This design was run with modified .lib files in place of the original ASAP7 PDK's. Gate delays, capacitances and power were changed (see the excerpt below), so these are not the results of the original ASAP7. The PDK's .lef, .gds and wire RC files are unchanged.

**src/rtl/vadd_arb.sv**
```systemverilog
// Two-requester round-robin arbiter feeding a lane-wise modular vector adder
// with a fixed-latency result pipeline and per-requester acceptance counters.
module vadd_arb #(
    parameter int unsigned WIDTH = 8,
    parameter int unsigned LANES = 4,
    parameter int unsigned LAT   = 2
) (
    input  logic                   clock,
    input  logic                   reset,
    input  logic [LANES*WIDTH-1:0] a0,
    input  logic [LANES*WIDTH-1:0] b0,
    input  logic                   v0,
    output logic                   r0,
    input  logic [LANES*WIDTH-1:0] a1,
    input  logic [LANES*WIDTH-1:0] b1,
    input  logic                   v1,
    output logic                   r1,
    input  logic                   hold,
    output logic [LANES*WIDTH-1:0] y,
    output logic                   y_valid,
    output logic                   y_id,
    output logic [15:0]            cnt0,
    output logic [15:0]            cnt1,
    output logic                   busy
);

    localparam int unsigned VW = LANES * WIDTH;

    // ptr_q holds the index of the last accepted requester; reset to 1 so
    // requester 0 wins the first contention.
    logic           ptr_q, ptr_d;
    logic [15:0]    cnt0_q, cnt0_d;
    logic [15:0]    cnt1_q, cnt1_d;
    logic [VW-1:0]  data_q [LAT];
    logic [VW-1:0]  data_d [LAT];
    logic [LAT-1:0] id_q, id_d;
    logic [LAT-1:0] vld_q, vld_d;

    logic           gnt0, gnt1, acc;
    logic [VW-1:0]  opa, opb, sum;

    always_comb begin
        gnt0 = !reset && !hold && v0 && (!v1 || ptr_q);
        gnt1 = !reset && !hold && v1 && (!v0 || !ptr_q);
        acc  = gnt0 || gnt1;
        opa  = gnt1 ? a1 : a0;
        opb  = gnt1 ? b1 : b0;
        sum  = '0;
        for (int unsigned i = 0; i < LANES; i++) begin
            sum[i*WIDTH +: WIDTH] = opa[i*WIDTH +: WIDTH] + opb[i*WIDTH +: WIDTH];
        end
    end

    always_comb begin
        ptr_d  = ptr_q;
        cnt0_d = cnt0_q;
        cnt1_d = cnt1_q;
        data_d = data_q;
        id_d   = id_q;
        vld_d  = '0;

        if (gnt0) begin
            ptr_d = 1'b0;
            if (cnt0_q != '1) cnt0_d = cnt0_q + 16'd1;
        end
        if (gnt1) begin
            ptr_d = 1'b1;
            if (cnt1_q != '1) cnt1_d = cnt1_q + 16'd1;
        end

        // Data registers load only behind a valid, so the last stage keeps
        // the most recent result on y while y_valid is low.
        vld_d[0] = acc;
        if (acc) begin
            data_d[0] = sum;
            id_d[0]   = gnt1;
        end
        for (int unsigned s = 1; s < LAT; s++) begin
            vld_d[s] = vld_q[s-1];
            if (vld_q[s-1]) begin
                data_d[s] = data_q[s-1];
                id_d[s]   = id_q[s-1];
            end
        end
    end

    always_ff @(posedge clock or posedge reset) begin
        if (reset) begin
            ptr_q  <= 1'b1;
            cnt0_q <= '0;
            cnt1_q <= '0;
            data_q <= '{default: '0};
            id_q   <= '0;
            vld_q  <= '0;
        end else begin
            ptr_q  <= ptr_d;
            cnt0_q <= cnt0_d;
            cnt1_q <= cnt1_d;
            data_q <= data_d;
            id_q   <= id_d;
            vld_q  <= vld_d;
        end
    end

    assign r0      = gnt0;
    assign r1      = gnt1;
    assign y       = data_q[LAT-1];
    assign y_id    = id_q[LAT-1];
    assign y_valid = vld_q[LAT-1];
    assign busy    = |vld_q;
    assign cnt0    = cnt0_q;
    assign cnt1    = cnt1_q;

endmodule
```
**config.mk**
```make
export PLATFORM = asap7
export DESIGN_NAME = vadd_arb
export DESIGN_NICKNAME = d
export VERILOG_FILES = /design/src/rtl/vadd_arb.sv
export SDC_FILE = /design/constraint.sdc
export NUM_CORES = 1
export LEC_CHECK = 0
export ABC_CLOCK_PERIOD_IN_PS = 540
export BUFFER_PORTS_ARGS = -buffer_cell BUFx2_ASAP7_75t_R
export CORE_AREA = 1 1 17.4 13.6
export CORNER = TC
export CTS_CLUSTER_DIAMETER = 5
export DETAILED_ROUTE_END_ITERATION = 16
export DIE_AREA = 0 0 18.4 14.6
export GPL_TIMING_DRIVEN = 0
export MAX_ROUTING_LAYER = M5
export PLACE_DENSITY = 0.91
export SYNTH_ARGS = -nofsm -noshare
export SYNTH_HDL_FRONTEND = slang
export SYNTH_SLANG_ARGS = --single-unit
export TC_NLDM_LIB_FILES = /design/modified/asap7sc7p5t_AO_RVT_TT_nldm_211120.lib /design/modified/asap7sc7p5t_INVBUF_RVT_TT_nldm_220122.lib /design/modified/asap7sc7p5t_OA_RVT_TT_nldm_211120.lib /design/modified/asap7sc7p5t_SIMPLE_RVT_TT_nldm_211120.lib /design/modified/asap7sc7p5t_SEQ_RVT_TT_nldm_220123.lib
export TNS_END_PERCENT = 20
```
**constraint.sdc**
```tcl
# times in ps, capacitances in fF
create_clock -name clock -period 540 [get_ports clock]
set_input_delay 54 -clock clock [delete_from_list [all_inputs] [get_ports clock]]
set_output_delay 54 -clock clock [all_outputs]
set_load 0.5 [all_outputs]
```
**asap7_excerpts/config.mk**
```make
# Excerpt of asap7/config.mk
# A value set with ?= is a default, which the design's own settings replace.
export DONT_USE_CELLS          = *x1p*_ASAP7* *xp*_ASAP7*
export DONT_USE_CELLS          += SDF* ICG*
export IO_PLACER_H             ?= M4
export IO_PLACER_V             ?= M5
export PLACE_DENSITY ?= 0.60
export MIN_ROUTING_LAYER       ?= M2
export MIN_CLK_ROUTING_LAYER   ?= M4
export MAX_ROUTING_LAYER       ?= M7
```
**asap7_excerpts/tech.lef**
```lef
# Excerpt of asap7/lef/asap7_tech_1x_201209.lef
LAYER M2
  TYPE ROUTING ;
  DIRECTION HORIZONTAL ;
  WIDTH 0.018 ;
  PITCH 0.045 0.036 ;
END M2
LAYER M3
  TYPE ROUTING ;
  DIRECTION VERTICAL ;
  PITCH 0.036 ;
  WIDTH 0.018 ;
END M3
LAYER M4
  TYPE ROUTING ;
  DIRECTION HORIZONTAL ;
  PITCH 0.048 ;
  WIDTH 0.024 ;
END M4
LAYER M5
  TYPE ROUTING ;
  DIRECTION VERTICAL ;
  PITCH 0.048 ;
  WIDTH 0.024 ;
END M5
LAYER M6
  TYPE ROUTING ;
  DIRECTION HORIZONTAL ;
  PITCH 0.064 ;
  WIDTH 0.032 ;
END M6
LAYER M7
  TYPE ROUTING ;
  DIRECTION VERTICAL ;
  PITCH 0.064 ;
  WIDTH 0.032 ;
  TYPE ROUTING ;
  DIRECTION VERTICAL ;
END M7
# Excerpt of asap7/lef/asap7sc7p5t_28_R_1x_220121a.lef
SITE asap7sc7p5t
  CLASS CORE ;
  SIZE 0.054 BY 0.270 ;
END asap7sc7p5t
```
**asap7_excerpts/setRC.tcl**
```tcl
# Excerpt of asap7/setRC.tcl
# Resistance in kohm and capacitance in fF, per um of wire. Final timing uses extracted values instead.
set_layer_rc -layer M2 -resistance 4.62311E-02 -capacitance 1.84542E-01
set_layer_rc -layer M3 -resistance 3.63251E-02 -capacitance 1.53955E-01
set_layer_rc -layer M4 -resistance 2.03083E-02 -capacitance 1.89434E-01
set_layer_rc -layer M5 -resistance 1.93005E-02 -capacitance 1.71593E-01
set_layer_rc -layer M6 -resistance 1.18619E-02 -capacitance 1.76146E-01
set_layer_rc -layer M7 -resistance 1.25311E-02 -capacitance 1.47030E-01
set_wire_rc -signal -resistance 3.23151E-02 -capacitance 1.73323E-01
set_wire_rc -clock -resistance 5.13971E-02 -capacitance 1.44549E-01
```
**asap7_excerpts/modified/cells.lib**
```liberty
/* Modified .lib (not the original ASAP7 values) */
/* An excerpt, not the whole library; the values are the modified ones that the flow read. Cells:
   for some kinds of gate, the type with the most total area after synthesis (run 1). Some cells of
   the worst setup path after synthesis (run 1) are included. Delay tables are given for some arcs
   of that path, cut to the rows and columns near its slews and loads. Of an arc's conditions, only
   those that set its delay on the path are kept. Further tables are examples, with their first few
   index points only. Units and nominal conditions, the same in each file, are given once. Other
   cells, attributes and tables are omitted. */
/* /design/modified/asap7sc7p5t_AO_RVT_TT_nldm_211120.lib (modified) */
library (asap7sc7p5t_AO_RVT_TT_nldm_211120) {
  delay_model : table_lookup;
  capacitive_load_unit (1,ff);
  leakage_power_unit : "1pW";
  time_unit : "1ps";
  voltage_unit : "1V";
  input_threshold_pct_fall : 50;
  input_threshold_pct_rise : 50;
  nom_voltage : 0.7;
  output_threshold_pct_fall : 50;
  output_threshold_pct_rise : 50;
  slew_lower_threshold_pct_fall : 10;
  slew_lower_threshold_pct_rise : 10;
  slew_upper_threshold_pct_fall : 90;
  slew_upper_threshold_pct_rise : 90;
  lu_table_template (delay_template_7x7_x1) {
    variable_1 : input_net_transition;
    variable_2 : total_output_net_capacitance;
  }
  cell (AO211x2_ASAP7_75t_R) {
    area : 0.23328;
    pin (Y) {
      direction : output;
      function : "(A1 * A2) + (B) + (C)";
      timing () {
        related_pin : "C";
        timing_sense : positive_unate;
        timing_type : combinational;
        when : "(A1 * !A2 * !B)";
        cell_fall (delay_template_7x7_x1) {
          index_1 ("10, 20");
          index_2 ("2.88, 5.76");
          values ( \
            "15.5993, 18.8689", \
            "17.2695, 20.5355" \
          );
        }
      }
    }
    pin (A1) {
      direction : input;
      capacitance : 1.31175;
    }
    pin (A2) {
      direction : input;
      capacitance : 1.23597;
    }
    pin (B) {
      direction : input;
      capacitance : 1.18919;
    }
    pin (C) {
      direction : input;
      capacitance : 1.24681;
    }
  }
  cell (AO21x1_ASAP7_75t_R) {
    area : 0.08748;
    leakage_power () {
      value : 63.0932;
    }
    pin (Y) {
      direction : output;
      function : "(A1 * A2) + (B)";
    }
    pin (A1) {
      direction : input;
      capacitance : 0.806236;
    }
    pin (A2) {
      direction : input;
      capacitance : 0.826529;
    }
    pin (B) {
      direction : input;
      capacitance : 0.827569;
    }
  }
}
/* /design/modified/asap7sc7p5t_INVBUF_RVT_TT_nldm_220122.lib (modified) */
library (asap7sc7p5t_INVBUF_RVT_TT_nldm_211120) {
  lu_table_template (delay_template_7x7_x1) {
    variable_1 : input_net_transition;
    variable_2 : total_output_net_capacitance;
  }
  cell (BUFx2_ASAP7_75t_R) {
    area : 0.0729;
    leakage_power () {
      value : 106.412;
    }
    pin (Y) {
      direction : output;
      function : "A";
      timing () {
        related_pin : "A";
        timing_sense : positive_unate;
        timing_type : combinational;
        cell_rise (delay_template_7x7_x1) {
          index_1 ("10, 20, 40, 80");
          index_2 ("5.76, 11.52, 23.04");
          values ( \
            "16.4609, 23.1353, 36.3766", \
            "18.2904, 24.9631, 38.2318", \
            "21.5313, 28.2326, 41.4672", \
            "25.8767, 32.614, 45.8799" \
          );
        }
      }
    }
    pin (A) {
      direction : input;
      capacitance : 0.737305;
    }
  }
  cell (INVx1_ASAP7_75t_R) {
    area : 0.04374;
    leakage_power () {
      value : 50.1356;
    }
    pin (Y) {
      direction : output;
      function : "!A";
      timing () {
        related_pin : "A";
        timing_sense : negative_unate;
        timing_type : combinational;
        cell_rise (delay_template_7x7_x1) {
          index_1 ("5, 10, 20");
          index_2 ("1.44, 2.88, 5.76");
          values ( \
            "9.25077, 14.641, 25.3571", \
            "10.9189, 16.2741, 27.0137", \
            "14.3525, 19.8947, 30.51" \
          );
        }
      }
    }
    pin (A) {
      direction : input;
      capacitance : 0.781109;
    }
  }
}
/* /design/modified/asap7sc7p5t_OA_RVT_TT_nldm_211120.lib (modified) */
library (asap7sc7p5t_OA_RVT_TT_nldm_211120) {
  lu_table_template (delay_template_7x7_x1) {
    variable_1 : input_net_transition;
    variable_2 : total_output_net_capacitance;
  }
  cell (OA21x2_ASAP7_75t_R) {
    area : 0.10206;
    leakage_power () {
      value : 115.584;
    }
    pin (Y) {
      direction : output;
      function : "(A1 * B) + (A2 * B)";
      timing () {
        related_pin : "A2";
        timing_sense : positive_unate;
        timing_type : combinational;
        cell_rise (delay_template_7x7_x1) {
          index_1 ("5, 10");
          index_2 ("1.44, 2.88");
          values ( \
            "13.3177, 15.7048", \
            "14.2733, 16.6613" \
          );
        }
      }
    }
    pin (A1) {
      direction : input;
      capacitance : 0.626793;
    }
    pin (A2) {
      direction : input;
      capacitance : 0.660927;
    }
    pin (B) {
      direction : input;
      capacitance : 0.647099;
    }
  }
}
/* /design/modified/asap7sc7p5t_SIMPLE_RVT_TT_nldm_211120.lib (modified) */
library (asap7sc7p5t_SIMPLE_RVT_TT_nldm_211120) {
  lu_table_template (delay_template_7x7_x1) {
    variable_1 : input_net_transition;
    variable_2 : total_output_net_capacitance;
  }
  power_lut_template (power_template_7x7_x1) {
    variable_1 : input_transition_time;
    variable_2 : total_output_net_capacitance;
  }
  cell (AND2x2_ASAP7_75t_R) {
    area : 0.08748;
    leakage_power () {
      value : 119.829;
    }
    pin (Y) {
      direction : output;
      function : "(A * B)";
      timing () {
        related_pin : "B";
        timing_sense : positive_unate;
        timing_type : combinational;
        cell_rise (delay_template_7x7_x1) {
          index_1 ("20, 40");
          index_2 ("1.44, 2.88, 5.76");
          values ( \
            "18.5494, 21.3051, 26.1477", \
            "22.4729, 25.296, 30.1943" \
          );
        }
      }
      internal_power () {
        related_pin : "B";
        rise_power (power_template_7x7_x1) {
          index_1 ("5, 10, 20");
          index_2 ("1.44, 2.88");
          values ( \
            "0.243385, 0.254403", \
            "0.238684, 0.249581", \
            "0.230216, 0.23654" \
          );
        }
      }
    }
    pin (A) {
      direction : input;
      capacitance : 0.613824;
    }
    pin (B) {
      direction : input;
      capacitance : 0.668429;
    }
  }
  cell (FAx1_ASAP7_75t_R) {
    area : 0.20412;
    pin (CON) {
      direction : output;
      function : "(!A * !B) + (!A * !CI) + (!B * !CI)";
      timing () {
        related_pin : "B";
        timing_sense : negative_unate;
        timing_type : combinational;
        when : "(!A * CI)";
        cell_rise (delay_template_7x7_x1) {
          index_1 ("5, 10, 20, 40");
          index_2 ("1.44, 2.88");
          values ( \
            "19.3663, 27.6442", \
            "20.341, 28.6781", \
            "22.6725, 31.0145", \
            "27.2939, 35.6371" \
          );
        }
      }
    }
    pin (SN) {
      direction : output;
      function : "(A * B * !CI) + (A * !B * CI) + (!A * B * CI) + (!A * !B * !CI)";
    }
    pin (A) {
      direction : input;
      capacitance : 2.13754;
    }
    pin (B) {
      direction : input;
      capacitance : 2.33615;
    }
    pin (CI) {
      direction : input;
      capacitance : 1.74852;
    }
  }
  cell (MAJx2_ASAP7_75t_R) {
    area : 0.13122;
    leakage_power () {
      value : 178.943;
    }
    pin (Y) {
      direction : output;
      function : "(A * B) + (A * C) + (B * C)";
    }
    pin (A) {
      direction : input;
      capacitance : 0.699213;
    }
    pin (B) {
      direction : input;
      capacitance : 1.31942;
    }
    pin (C) {
      direction : input;
      capacitance : 1.12204;
    }
  }
  cell (NAND2x1_ASAP7_75t_R) {
    area : 0.08748;
    leakage_power () {
      value : 70.2513;
    }
    pin (Y) {
      direction : output;
      function : "(!A) + (!B)";
      timing () {
        related_pin : "A";
        timing_sense : negative_unate;
        timing_type : combinational;
        cell_rise (delay_template_7x7_x1) {
          index_1 ("5, 10");
          index_2 ("0.72, 1.44, 2.88");
          values ( \
            "8.09414, 10.4062, 14.9158", \
            "9.43215, 11.8201, 16.3146" \
          );
        }
      }
    }
    pin (A) {
      direction : input;
      capacitance : 1.14861;
    }
    pin (B) {
      direction : input;
      capacitance : 1.14878;
    }
  }
  cell (NOR2x1_ASAP7_75t_R) {
    area : 0.08748;
    leakage_power () {
      value : 72.2153;
    }
    pin (Y) {
      direction : output;
      function : "(!A * !B)";
      timing () {
        related_pin : "A";
        timing_sense : negative_unate;
        timing_type : combinational;
        cell_rise (delay_template_7x7_x1) {
          index_1 ("5, 10");
          index_2 ("0.72, 1.44, 2.88");
          values ( \
            "5.50771, 7.17269, 10.4527", \
            "6.40001, 8.07812, 11.3752" \
          );
        }
      }
    }
    pin (A) {
      direction : input;
      capacitance : 1.13154;
    }
    pin (B) {
      direction : input;
      capacitance : 1.14941;
    }
  }
  cell (OR3x1_ASAP7_75t_R) {
    area : 0.08748;
    leakage_power () {
      value : 60.2598;
    }
    pin (Y) {
      direction : output;
      function : "(A) + (B) + (C)";
      timing () {
        related_pin : "B";
        timing_sense : positive_unate;
        timing_type : combinational;
        cell_fall (delay_template_7x7_x1) {
          index_1 ("5, 10, 20");
          index_2 ("0.72, 1.44");
          values ( \
            "28.8017, 32.5807", \
            "29.9991, 33.764", \
            "32.5144, 36.2809" \
          );
        }
      }
    }
    pin (A) {
      direction : input;
      capacitance : 0.851773;
    }
    pin (B) {
      direction : input;
      capacitance : 0.796409;
    }
    pin (C) {
      direction : input;
      capacitance : 0.796821;
    }
  }
  cell (TIEHIx1_ASAP7_75t_R) {
    area : 0.04374;
    leakage_power () {
      value : 0.911906;
    }
    pin (H) {
      direction : output;
      function : "1";
    }
  }
  cell (XNOR2x2_ASAP7_75t_R) {
    area : 0.16038;
    leakage_power () {
      value : 257.825;
    }
    pin (Y) {
      direction : output;
      function : "(A * B) + (!A * !B)";
      timing () {
        related_pin : "B";
        timing_sense : negative_unate;
        timing_type : combinational;
        when : "!A";
        cell_rise (delay_template_7x7_x1) {
          index_1 ("10, 20");
          index_2 ("1.44, 2.88, 5.76");
          values ( \
            "16.6529, 18.49, 21.8544", \
            "18.3244, 20.1753, 23.5406" \
          );
        }
      }
      internal_power () {
        related_pin : "B";
        when : "!A";
        rise_power (power_template_7x7_x1) {
          index_1 ("5, 10, 20");
          index_2 ("1.44, 2.88");
          values ( \
            "0.675774, 0.68659", \
            "0.67031, 0.680678", \
            "0.662265, 0.672633" \
          );
        }
      }
    }
    pin (A) {
      direction : input;
      capacitance : 1.38117;
    }
    pin (B) {
      direction : input;
      capacitance : 1.33529;
    }
  }
}
/* /design/modified/asap7sc7p5t_SEQ_RVT_TT_nldm_220123.lib (modified) */
library (asap7sc7p5t_SEQ_RVT_TT_nldm_220123) {
  lu_table_template (delay_template_7x7) {
    variable_1 : input_net_transition;
    variable_2 : total_output_net_capacitance;
  }
  power_lut_template (passive_power_template_7x1) {
    variable_1 : input_transition_time;
  }
  cell (DFFASRHQNx1_ASAP7_75t_R) {
    area : 0.37908;
    leakage_power () {
      value : 279.898;
    }
    pin (QN) {
      direction : output;
      function : "IQN";
      timing () {
        related_pin : "CLK";
        timing_sense : non_unate;
        timing_type : rising_edge;
        cell_rise (delay_template_7x7) {
          index_1 ("5, 10");
          index_2 ("0.72, 1.44");
          values ( \
            "52.8246, 58.1668", \
            "54.601, 59.9415" \
          );
        }
      }
    }
    pin (CLK) {
      direction : input;
      capacitance : 0.578624;
      internal_power () {
        when : "(!D * !RESETN * !SETN * !QN)";
        rise_power (passive_power_template_7x1) {
          index_1 ("5, 10");
          values ( \
            "0.248323, 0.24562" \
          );
        }
      }
    }
    pin (D) {
      direction : input;
      capacitance : 0.702099;
    }
    pin (RESETN) {
      direction : input;
      capacitance : 0.924737;
    }
    pin (SETN) {
      direction : input;
      capacitance : 1.34931;
    }
    ff (IQN,IQNN) {
      clear : "!SETN";
      clocked_on : "CLK";
      next_state : "!D";
      preset : "!RESETN";
    }
  }
}
```
Results with the modified .lib:
# The excerpt's cells in the synthesized netlist (run 1)
# synth_cells_by_type
cell_type	n	area_um2
DFFASRHQNx1	101	38.287
XNOR2x2	50	8.019
AND2x2	68	5.949
NAND2x1	68	5.949
AO21x1	60	5.249
BUFx2	64	4.666
OA21x2	44	4.491
OR3x1	44	3.849
INVx1	84	3.674
NOR2x1	28	2.449
MAJx2	11	1.443
FAx1	4	0.816
AO211x2	2	0.467
TIEHIx1	1	0.044
types not in the excerpt (23)	191	23.882
all cells	820	109.233

# Slew, load and delay along the worst setup path after synthesis (run 1)
# No wires, ideal clock.
# synth_launch
path_kind	input -> register
input_arrival_ps	54.0
# synth_arcs
cell_type	pins	edges	in_slew_ps	fanout	load_cap_fF	cell_delay_ps	t_out_ps
OR2x2	A->Y	fall->fall	0.0	2	2.07	24.6	78.6
AO211x2	C->Y	fall->fall	14.0	5	3.62	17.1	95.7
INVx1	A->Y	fall->rise	10.3	4	3.59	19.0	114.7
BUFx2	A->Y	rise->rise	31.7	10	7.24	21.9	136.6
BUFx2	A->Y	rise->rise	20.6	10	8.14	21.1	157.8
BUFx2	A->Y	rise->rise	22.7	10	7.72	21.0	178.8
BUFx2	A->Y	rise->rise	21.7	10	9.90	23.4	202.1
BUFx2	A->Y	rise->rise	27.2	10	7.36	21.3	223.4
BUFx2	A->Y	rise->rise	20.9	10	8.49	21.6	245.0
AND2x2	B->Y	rise->rise	23.6	1	1.64	19.7	264.7
AOI21x1	B->Y	rise->fall	10.0	1	2.34	7.1	271.8
FAx1	B->CON	fall->rise	13.3	2	2.23	25.7	297.5
OR3x1	A->Y	rise->rise	42.5	2	2.03	28.8	326.3
AOI221x1	A2->Y	rise->fall	22.4	1	0.80	11.4	337.7
OR3x1	B->Y	fall->fall	14.4	1	1.19	33.5	371.3
XNOR2x2	B->Y	fall->rise	15.9	1	0.66	16.6	387.9
OA21x2	A2->Y	rise->rise	5.2	1	0.70	12.1	400.0
# synth_path_end
t_arrival_ps	400.0
t_required_ps	521.1
setup_slack_ps	121.1

Results with the modified .lib:
==> flow_summary.toml, run 1 <==
[clock_tree]
cts.repair.resized = 0
htreeDepth = 3
cts_setup_buffers = 0
cts_hold_buf = 0
cts_tree = "done"
numClockSinks = 101
cts_buffer_depth = 2
clkLatencyLatePin_ps = 42
cts_root_buf = "BUFx4"
cts-buffers-inserted = 9
path_clk_slew_ps = 20

[drt]
route.vias.total = 8522
wl_per_cell_um = 2.07
drtAntennaViolNets = 0
drcViolationCount = 0
first_pass_iters = 4
vias_per_cell = 6.92
drt-initial-drc-count = 179
totalWireLength_um = 2550

[sta]
slew-limit-headroom = 0.571
setup_viol = 0
finalCriticalPeriod_ps = 471
worst_slew_pin_slew_ps = 137
rsz0062_at_grt = "no"
finalHoldViolCount = 0
setup_tns_ps = 0
layout_setup_ws_ps = 69.4
max_freq_ghz = 2.12
drv_slew = 0
fin_worst_skew_ps = 3.99
final_min_period_over_clock_period = 0.871

[power]
pwr-share-seq = 0.324
p_per_area_nw_per_um2 = 6640
p_total_uw = 887
p_int_uw = 588
p_clk_frac = 0.197
swShare = 0.338
power_leakage_nw = 80.8
p_sw_uw = 300
comb_power_share = 0.478
peakVddDrop_mv = 2.98

[placed_design]
dp_hpwl_um = 2110
postPlaceCellArea_um2 = 132
pre_cts_ws_ps = 55.5
place_congestion = 0.653
portBuffers = 201

[synthesis]
ys_types = 37
synthCells = 820
synthArstFlopShare = 1.00
ys_ff_latch = 101
synthFlopType = "DFFASRHQNx1"
synth-seq-area-share = 0.351
syn_area_per_cell_um2 = 0.133
netlist_area_um2 = 109
ys_warn_count = 1

[final_layout]
nFillCells = 1091
fin_nets = 1271
design_area_um2 = 134
syn_to_final_growth_pct = 22.4
final_common_cell = "BUFx2"
final_cell_mix = "266 x BUFx2, 101 x DFFASRHQNx1, 101 x TIEHIx1"
drive_gt1_frac = 0.466
insertedDiodeCount = 0

[floorplan]
initial_utilization = 0.538
dieArea_um2 = 269
die_w_um = 18.4
die_h_um = 14.6
row_count = 46
coreArea_um2 = 203
io_pins = 202

[grt]
top_usage_layer = "M2"
grt_util_m2 = 0.256
grt_use_m3 = 0.224
grt_start_max_net_pins = 42
grt_pass1_wl_um = 3940
grt-ovfl-total = 0
track_usage = 0.148
grt_pass1_vias = 7981
use_m4 = 0.0425

[worst_setup_path]
start_kind = "flop"
arrival_ps = 494
path_class = "flop to flop"
critPathMaxFanout = 10
rrSetupSlack_ps = 69
worstPathRequired_ps = 564
crit_path_end_kind = "flop"

[outcome]
status = "complete, no violations"

[worst_hold_path]
hp-class = "primary input to async pin"

[run]
drv_cap = 0
## per-stage QoR
stage	instances	utilization	hold slack, ps
after floorplan	920	-	56.5
after global placement	1213	0.644	57.6
after detailed placement	1215	0.648	59.2
after CTS	1231	0.658	32.8
after global routing	1231	0.658	30.8
final	1231	0.658	31.5
## cells in the mapped netlist (all sizes together), types with 17 or more instances
master	instances	share of area
DFFASRHQN	101	0.35
INV	84	0.034
NAND2	69	0.056
AND2	68	0.054
BUF	64	0.043
AO21	60	0.048
XNOR2	50	0.073
OR3	47	0.039
OA21	44	0.041
XOR2	35	0.051
AND3	31	0.025
NOR2	28	0.022
OAI21	20	0.021
AOI21	17	0.018
## worst max-delay path, cell delays in order, from the launching register on
cell,delay (ps)
DFFASRHQNx1,59
INVx1,18
AO211x2,20
INVx1,25
BUFx2,25
BUFx2,26
BUFx2,25
BUFx2,26
BUFx2,26
BUFx2,26
AND2x2,22
AOI21x1,8
FAx1,28
OR3x1,32
AOI221x1,12
OR3x1,34
XNOR2x2,17
OA21x2,12
## sequential cells by signal, summed over array words and instances, names as in the netlist
register and flops:
data_q 32, id_q 2, cnt1 16, vld_q 2, cnt0 16, ptr_q 1
y 32
## cells by family after synthesis
family	after synthesis	synth area share
other	1	0.000400
buffers and inverters	148	0.0763
and+or+nand+nor	297	0.251
AOI/OAI and AO/OA	173	0.176
xor gates and xnor gates	85	0.125
DFF	101	0.351
adders and majority gates	15	0.0207
## path summary, 6_finish.rpt
kind | from | endpoint | cells after the start
hold reg to reg | id_q[0] | id_q[0] | 1
setup reg to reg | ptr_q | data_q[62] | 17
setup / recovery | ptr_q | data_q[62] | 17
max in group asynchronous | reset | ptr_q | 3
hold / removal | reset | cnt0[10] | 2
min in group clock | a1[8] | data_q[40] | 3
## final cells by class
class	count	area, um^2	share of cell area
multi-input combinational	570	62.6	0.468
sequential	101	38.3	0.286
timing repair buffer	203	15.4	0.115
buffer	64	4.67	0.0349
tie	101	4.42	0.0331
inverter	84	3.70	0.0277
tap	92	2.68	0.0201
clock buffer	11	1.20	0.00895
clock inverter	5	0.729	0.00545
## routing by layer
metal / vias to the layer above / wire length [um]
M1: 3212 / -
M2: 4510 / 876
M3: 666 / 1200
M4: 134 / 338
M5: 0 / 134
M6: 0 / 0
M7: - / 0
## power groups by stage
stage	logic, mW	clock network (mW)	registers, mW
final	0.424	0.175	0.288
after global placement	0.417	0	0.293
after floorplan	0.304	0	0.288
after global routing	0.440	0.183	0.291
after CTS	0.425	0.176	0.288
after detailed placement	0.424	0	0.293
Note: power is estimated with default switching activity, not from simulation.
==> run 2: changes to the inputs <==
--- a/config.mk
+++ b/config.mk
@@ -7,14 +7,17 @@
 export LEC_CHECK = 0
 export ABC_CLOCK_PERIOD_IN_PS = 540
 export BUFFER_PORTS_ARGS = -buffer_cell BUFx2_ASAP7_75t_R
-export CORE_AREA = 1 1 17.4 13.6
+export CELL_PAD_IN_SITES_DETAIL_PLACEMENT = 0
+export CELL_PAD_IN_SITES_GLOBAL_PLACEMENT = 1
+export CORE_AREA = 0.5 0.5 19.1 14.7
 export CORNER = TC
 export CTS_CLUSTER_DIAMETER = 5
 export DETAILED_ROUTE_END_ITERATION = 16
-export DIE_AREA = 0 0 18.4 14.6
+export DIE_AREA = 0 0 19.6 15.2
 export GPL_TIMING_DRIVEN = 0
 export MAX_ROUTING_LAYER = M5
 export PLACE_DENSITY = 0.91
+export SLEW_MARGIN = 20
 export SYNTH_ARGS = -nofsm -noshare
 export SYNTH_HDL_FRONTEND = slang
 export SYNTH_SLANG_ARGS = --single-unit
Results with the modified .lib:
==> flow_summary.toml, run 2 (same netlist as run 1, synthesis figures left out) <==
[sta]
finalCriticalPeriod_ps = 463
timing.hold.ws_ps = 23.8
final_min_period_over_clock_period = 0.857
fin_worst_skew_ps = 6.03
finalHoldViolCount = 0
setup_tns_ps = 0
drv_slew = 0
slew-limit-headroom = 0.651
rsz0062_at_grt = "no"
setup_viol = 0
max_freq_ghz = 2.16
worst_slew_pin_slew_ps = 112

[clock_tree]
cts-buffers-inserted = 9
cts_tree = "done"
htreeDepth = 3
numClockSinks = 101
cts_root_buf = "BUFx4"
clkLatencyLatePin_ps = 44
cts.repair.resized = 0
path_clk_slew_ps = 24
cts_setup_buffers = 0
cts_hold_buf = 0
cts_buffer_depth = 2

[worst_setup_path]
worstPathRequired_ps = 565
start_kind = "flop"
worst-path-buf-inv = 8
critical_path.top_delay_family = "buffers and inverters"
path_class = "flop to flop"
cp_common_cell = "BUFx2"
critPathMaxFanout = 10
slowest_delay_ps = 60
arrival_ps = 488
crit_path_end_kind = "flop"
cp_cell_sequence = "INVx1, AO211x2, INVx1, BUFx2, BUFx2, BUFx2, BUFx2, BUFx2, BUFx2, AND2x2, AOI21x1, FAx1, OR3x1, AOI221x1, OR3x1, XNOR2x2, OA21x2"
cp_slowest_cell = "DFFASRHQNx1"

[drt]
drcViolationCount = 0
wl_per_cell_um = 2.01
first_pass_iters = 4
drtAntennaViolNets = 0
m2Wirelength_um = 1060
wl_m4_um = 206
totalWireLength_um = 2500
vias_per_cell = 6.67
wl_m3_um = 1080
top_layer = "M5"
route.vias.total = 8287
drt-initial-drc-count = 194

[grt]
grt_start_max_net_pins = 42
track_usage = 0.133
grt-ovfl-total = 0
grt_pass1_vias = 7814
grt_pass1_wl_um = 3850

[floorplan]
dieArea_um2 = 298
row_count = 52
die_w_um = 19.6
coreArea_um2 = 260
io_pins = 202
initial_utilization = 0.420
die_h_um = 15.2

[power]
peakVddDrop_mv = 2.70
p_clk_frac = 0.204
p_sw_uw = 316
p_per_area_nw_per_um2 = 6650
swShare = 0.353
pwr-share-seq = 0.323
comb_power_share = 0.473
power_leakage_nw = 81.1
p_int_uw = 579

[final_layout]
fin_nets = 1271
final_cell_mix = "265 x BUFx2, 101 x DFFASRHQNx1, 101 x TIEHIx1"
final_common_cell = "BUFx2"
drive_gt1_frac = 0.466
design_area_um2 = 134
syn_to_final_growth_pct = 23.1
insertedDiodeCount = 0

[worst_hold_path]
hp-class = "primary input to async pin"

[placed_design]
dp_hpwl_um = 2090
place_congestion = 0.612
postPlaceCellArea_um2 = 132
portBuffers = 201

[outcome]
status = "complete, no violations"

[run]
drv_cap = 0
==> run 2: metrics by stage <==
step | total power, mW | setup WS, ps | util | cells
floorplan | 0.592 | 30.8 | - | 920
global placement | 0.713 | -65.7 | 0.505 | 1225
detailed placement | 0.718 | 59.8 | 0.508 | 1227
CTS | 0.898 | 77.5 | 0.517 | 1243
global route | 0.922 | 56.9 | 0.517 | 1243
finish | 0.895 | 77.0 | 0.517 | 1243
==> run 2: power by group through the flow <==
stage          clock network, mW  registers (mW)  logic, mW
2_1_floorplan                  0           0.288      0.304
3_3_place_gp                   0           0.295      0.418
3_5_place_dp                   0           0.294      0.424
4_1_cts                    0.185           0.289      0.424
5_1_grt                    0.191           0.292      0.439
6_report                   0.182           0.289      0.423
==> run 2: cell type report <==
| cell class | count | area, um^2 |
|---|---|---|
| repair buffers | 203 | 15.4 |
| tie cells | 101 | 4.42 |
| multi-input cells | 570 | 62.6 |
| plain buffers | 64 | 4.67 |
| clock buffers | 9 | 0.919 |
| fillers | 1410 | 126 |
| flip-flops and latches | 101 | 38.3 |
| clock inverters | 7 | 1.49 |
| well taps | 104 | 3.03 |
| inverters | 84 | 3.72 |
==> run 2: routing by layer <==
layer / GRT usage / vias up
M1: - / 3212
M2: 0.251 / 4424
M3: 0.185 / 500
M4: 0.0294 / 151
M5: 0.0379 / 0
M6: - / 0
M7: - / -
==> run 2: path summary, 6_finish.rpt <==
check                        start          to  slack (ps)  cells after the start
max in group asynchronous    reset        y[7]         412                      4
setup reg to reg             ptr_q  data_q[62]          77                     17
min in group clock          a1[24]  data_q[56]          32                      3
setup / recovery             ptr_q  data_q[62]          77                     17
hold reg to reg            id_q[0]     id_q[0]          60                      1
hold / removal               reset     cnt0[8]          24                      2
==> run 2: worst reg2reg max path: stages (launching register included) <==
cell	delay, ps
DFFASRHQNx1	60
INVx1	18
AO211x2	20
INVx1	22
BUFx2	24
BUFx2	29
BUFx2	25
BUFx2	28
BUFx2	27
BUFx2	26
AND2x2	26
AOI21x1	7
FAx1	27
OR3x1	30
AOI221x1	13
OR3x1	34
XNOR2x2	17
OA21x2	13
==> run 3: changes to the inputs <==
--- a/config.mk
+++ b/config.mk
@@ -5,18 +5,19 @@
 export SDC_FILE = /design/constraint.sdc
 export NUM_CORES = 1
 export LEC_CHECK = 0
+export ABC_AREA = 1
 export ABC_CLOCK_PERIOD_IN_PS = 540
 export BUFFER_PORTS_ARGS = -buffer_cell BUFx2_ASAP7_75t_R
 export CELL_PAD_IN_SITES_DETAIL_PLACEMENT = 0
 export CELL_PAD_IN_SITES_GLOBAL_PLACEMENT = 1
-export CORE_AREA = 0.5 0.5 19.1 14.7
+export CORE_AREA = 0.5 0.5 20.3 15.6
 export CORNER = TC
 export CTS_CLUSTER_DIAMETER = 5
 export DETAILED_ROUTE_END_ITERATION = 16
-export DIE_AREA = 0 0 19.6 15.2
+export DIE_AREA = 0 0 20.8 16.1
 export GPL_TIMING_DRIVEN = 0
 export MAX_ROUTING_LAYER = M5
-export PLACE_DENSITY = 0.91
+export PLACE_DENSITY = 0.92
 export SLEW_MARGIN = 20
 export SYNTH_ARGS = -nofsm -noshare
 export SYNTH_HDL_FRONTEND = slang
Results with the modified .lib:
==> flow_summary.toml, run 3 <==
[clock_tree]
cts.repair.resized = 0
clkLatencyLatePin_ps = 42
cts_setup_buffers = 0
cts_buffer_depth = 2
path_clk_slew_ps = 22
cts_tree = "done"
cts-buffers-inserted = 9
cts_root_buf = "BUFx4"
cts_hold_buf = 0
htreeDepth = 3
numClockSinks = 101

[floorplan]
dieArea_um2 = 335
die_w_um = 20.8
row_count = 55
initial_utilization = 0.434
io_pins = 202
die_h_um = 16.1
coreArea_um2 = 293

[final_layout]
insertedDiodeCount = 0
syn_to_final_growth_pct = 19.6
fin_nets = 1467
drive_gt1_frac = 0.322
nFillCells = 1541
design_area_um2 = 152
final_common_cell = "BUFx2"
final_cell_mix = "252 x BUFx2, 213 x NOR2x1, 162 x INVx1"

[power]
p_clk_frac = 0.143
swShare = 0.394
power_leakage_nw = 83.1
p_int_uw = 719
comb_power_share = 0.552
peakVddDrop_mv = 2.22
p_per_area_nw_per_um2 = 7800
p_total_mw = 1.19
p_sw_uw = 467
pwr-share-seq = 0.305

[synthesis]
synth-seq-area-share = 0.301
synthTopCellsByArea = "DFFASRHQNx1 30%, NOR2x1 15%, NOR3x1 8.3%, XOR2x2 6.8%, AO21x1 5.9%"
ys_ff_latch = 101
netlist_area_um2 = 127
synth_top_cell_by_area = "DFFASRHQNx1"
syn_area_per_cell_um2 = 0.125
synthArstFlopShare = 1.00
synthCells = 1016
ys_warn_count = 1
synth.top_cell.area_share = 0.301
yosysMostFrequentCell = "NOR2x1"
synthFlopType = "DFFASRHQNx1"
ys_top_cells_by_count = "213 x NOR2x1, 163 x INVx1, 101 x DFFASRHQNx1"
ys_types = 36

[worst_setup_path]
arrival_ps = 369
worstPathRequired_ps = 564
start_kind = "flop"
crit_path_end_kind = "flop"
path_class = "flop to flop"
critPathMaxFanout = 10

[drt]
wl_m3_um = 1220
wl_per_cell_um = 1.90
drt-initial-drc-count = 141
vias_per_cell = 6.38
wl_m4_um = 256
drtAntennaViolNets = 0
drcViolationCount = 0
route.vias.total = 9218
totalWireLength_um = 2750
m2Wirelength_um = 1160
first_pass_iters = 4

[placed_design]
postPlaceCellArea_um2 = 150
pre_cts_ws_ps = 189
place_congestion = 0.619
portBuffers = 201
dp_hpwl_um = 2310

[grt]
grt-ovfl-total = 0
track_usage = 0.132
grt_start_max_net_pins = 45
grt_pass1_vias = 8700
grt_pass1_wl_um = 4330

[sta]
finalCriticalPeriod_ps = 345
rsz0062_at_grt = "no"
max_freq_ghz = 2.90
layout_setup_ws_ps = 195
fin_worst_skew_ps = 4.04
drv_slew = 0
setup_viol = 0
finalHoldViolCount = 0
worst_slew_pin_slew_ps = 104
slew-limit-headroom = 0.676
final_min_period_over_clock_period = 0.638

[run]
drv_cap = 0

[worst_hold_path]
hp-class = "primary input to async pin"

[outcome]
status = "complete, no violations"
-- run 3: cell types whose count changed in the layout (fill, tap and decap cells not counted), sizes merged, moves of 26 or more --
cell	delta
AND2	-53
NAND2	-31
XNOR2	-28
INV	+88
AOI21	+40
NOR3	+63
OR3	-39
AO21	+26
NOR2	+194
-- run 3: final timing paths --
path	cells after the start	to	slack, ps	startpoint
max in group asynchronous	3	y[1]	442	reset
worst max register to register	13	data_q[36]	195	ptr_q
worst max-delay path	13	data_q[36]	195	ptr_q
worst min-delay path	2	data_q[37]	19	reset
min in group clock	5	data_q[32]	34	a0[0]
worst min register to register	1	cnt0[14]	55	cnt0[15]
-- run 3: metal layers --
| layer | track usage | vias to the layer above | share of wire |
|---|---|---|---|
| M3 | 0.185 | 528 | 0.44 |
| M5 | 0.0291 | 0 | 0.041 |
| M7 | - | - | 0 |
| M6 | - | 0 | 0 |
| M1 | - | 3660 | - |
| M4 | 0.0278 | 135 | 0.093 |
| M2 | 0.259 | 4895 | 0.42 |
-- run 3: critical path, stage by stage (launching register included) --
cell and delay (ps):
DFFASRHQNx1 77, OAI21x1 29, NOR2x2 19, INVx2 27
BUFx3 23, AOI21x1 12, NOR2x1 9, INVx1 13
FAx1 33, INVx1 20, NOR3x1 13, OAI21x1 11
XOR2x2 21, AO21x1 10
-- run 3: logic make-up (layout without fill, tap and decap cells) --
kind of cell / count (synthesis) / after routing / share of synthesized area
other: 1 / 101 / 0.000344
and+or+nand+nor: 366 / 366 / 0.299
buffers and inverters: 245 / 464 / 0.109
DFF: 101 / 101 / 0.301
adders and majority gates: 4 / 4 / 0.00642
AOI/OAI and AO/OA: 223 / 223 / 0.188
xor gates and xnor gates: 76 / 76 / 0.0959
-- run 3: power by group through the flow --
stage	registers, mW	clock network [mW]	logic, mW
6_report	0.362	0.170	0.654
3_5_place_dp	0.366	0	0.656
5_1_grt	0.365	0.178	0.680
3_3_place_gp	0.366	0	0.647
4_1_cts	0.361	0.172	0.657
2_1_floorplan	0.357	0	0.492
-- run 3: stage by stage --
step	hold WS (ps)	cells	util	TNS, ps
3_3_place_gp	57.2	1427	0.510	-69.5
3_5_place_dp	56.7	1429	0.513	0
6_report	19.3	1445	0.520	0
4_1_cts	21.8	1445	0.520	0
2_1_floorplan	54.7	1116	-	0
5_1_grt	20.7	1445	0.520	0
-- run 3: cell type report --
type	count	area, um^2	share of cell area
well taps	110	3.21	0.0211
plain buffers	74	6.21	0.0408
clock inverters	6	0.889	0.00585
repair buffers	203	15.4	0.101
multi-input cells	669	75.0	0.493
clock buffers	10	0.991	0.00652
tie cells	101	4.42	0.0291
inverters	171	7.65	0.0503
flip-flops and latches	101	38.3	0.252
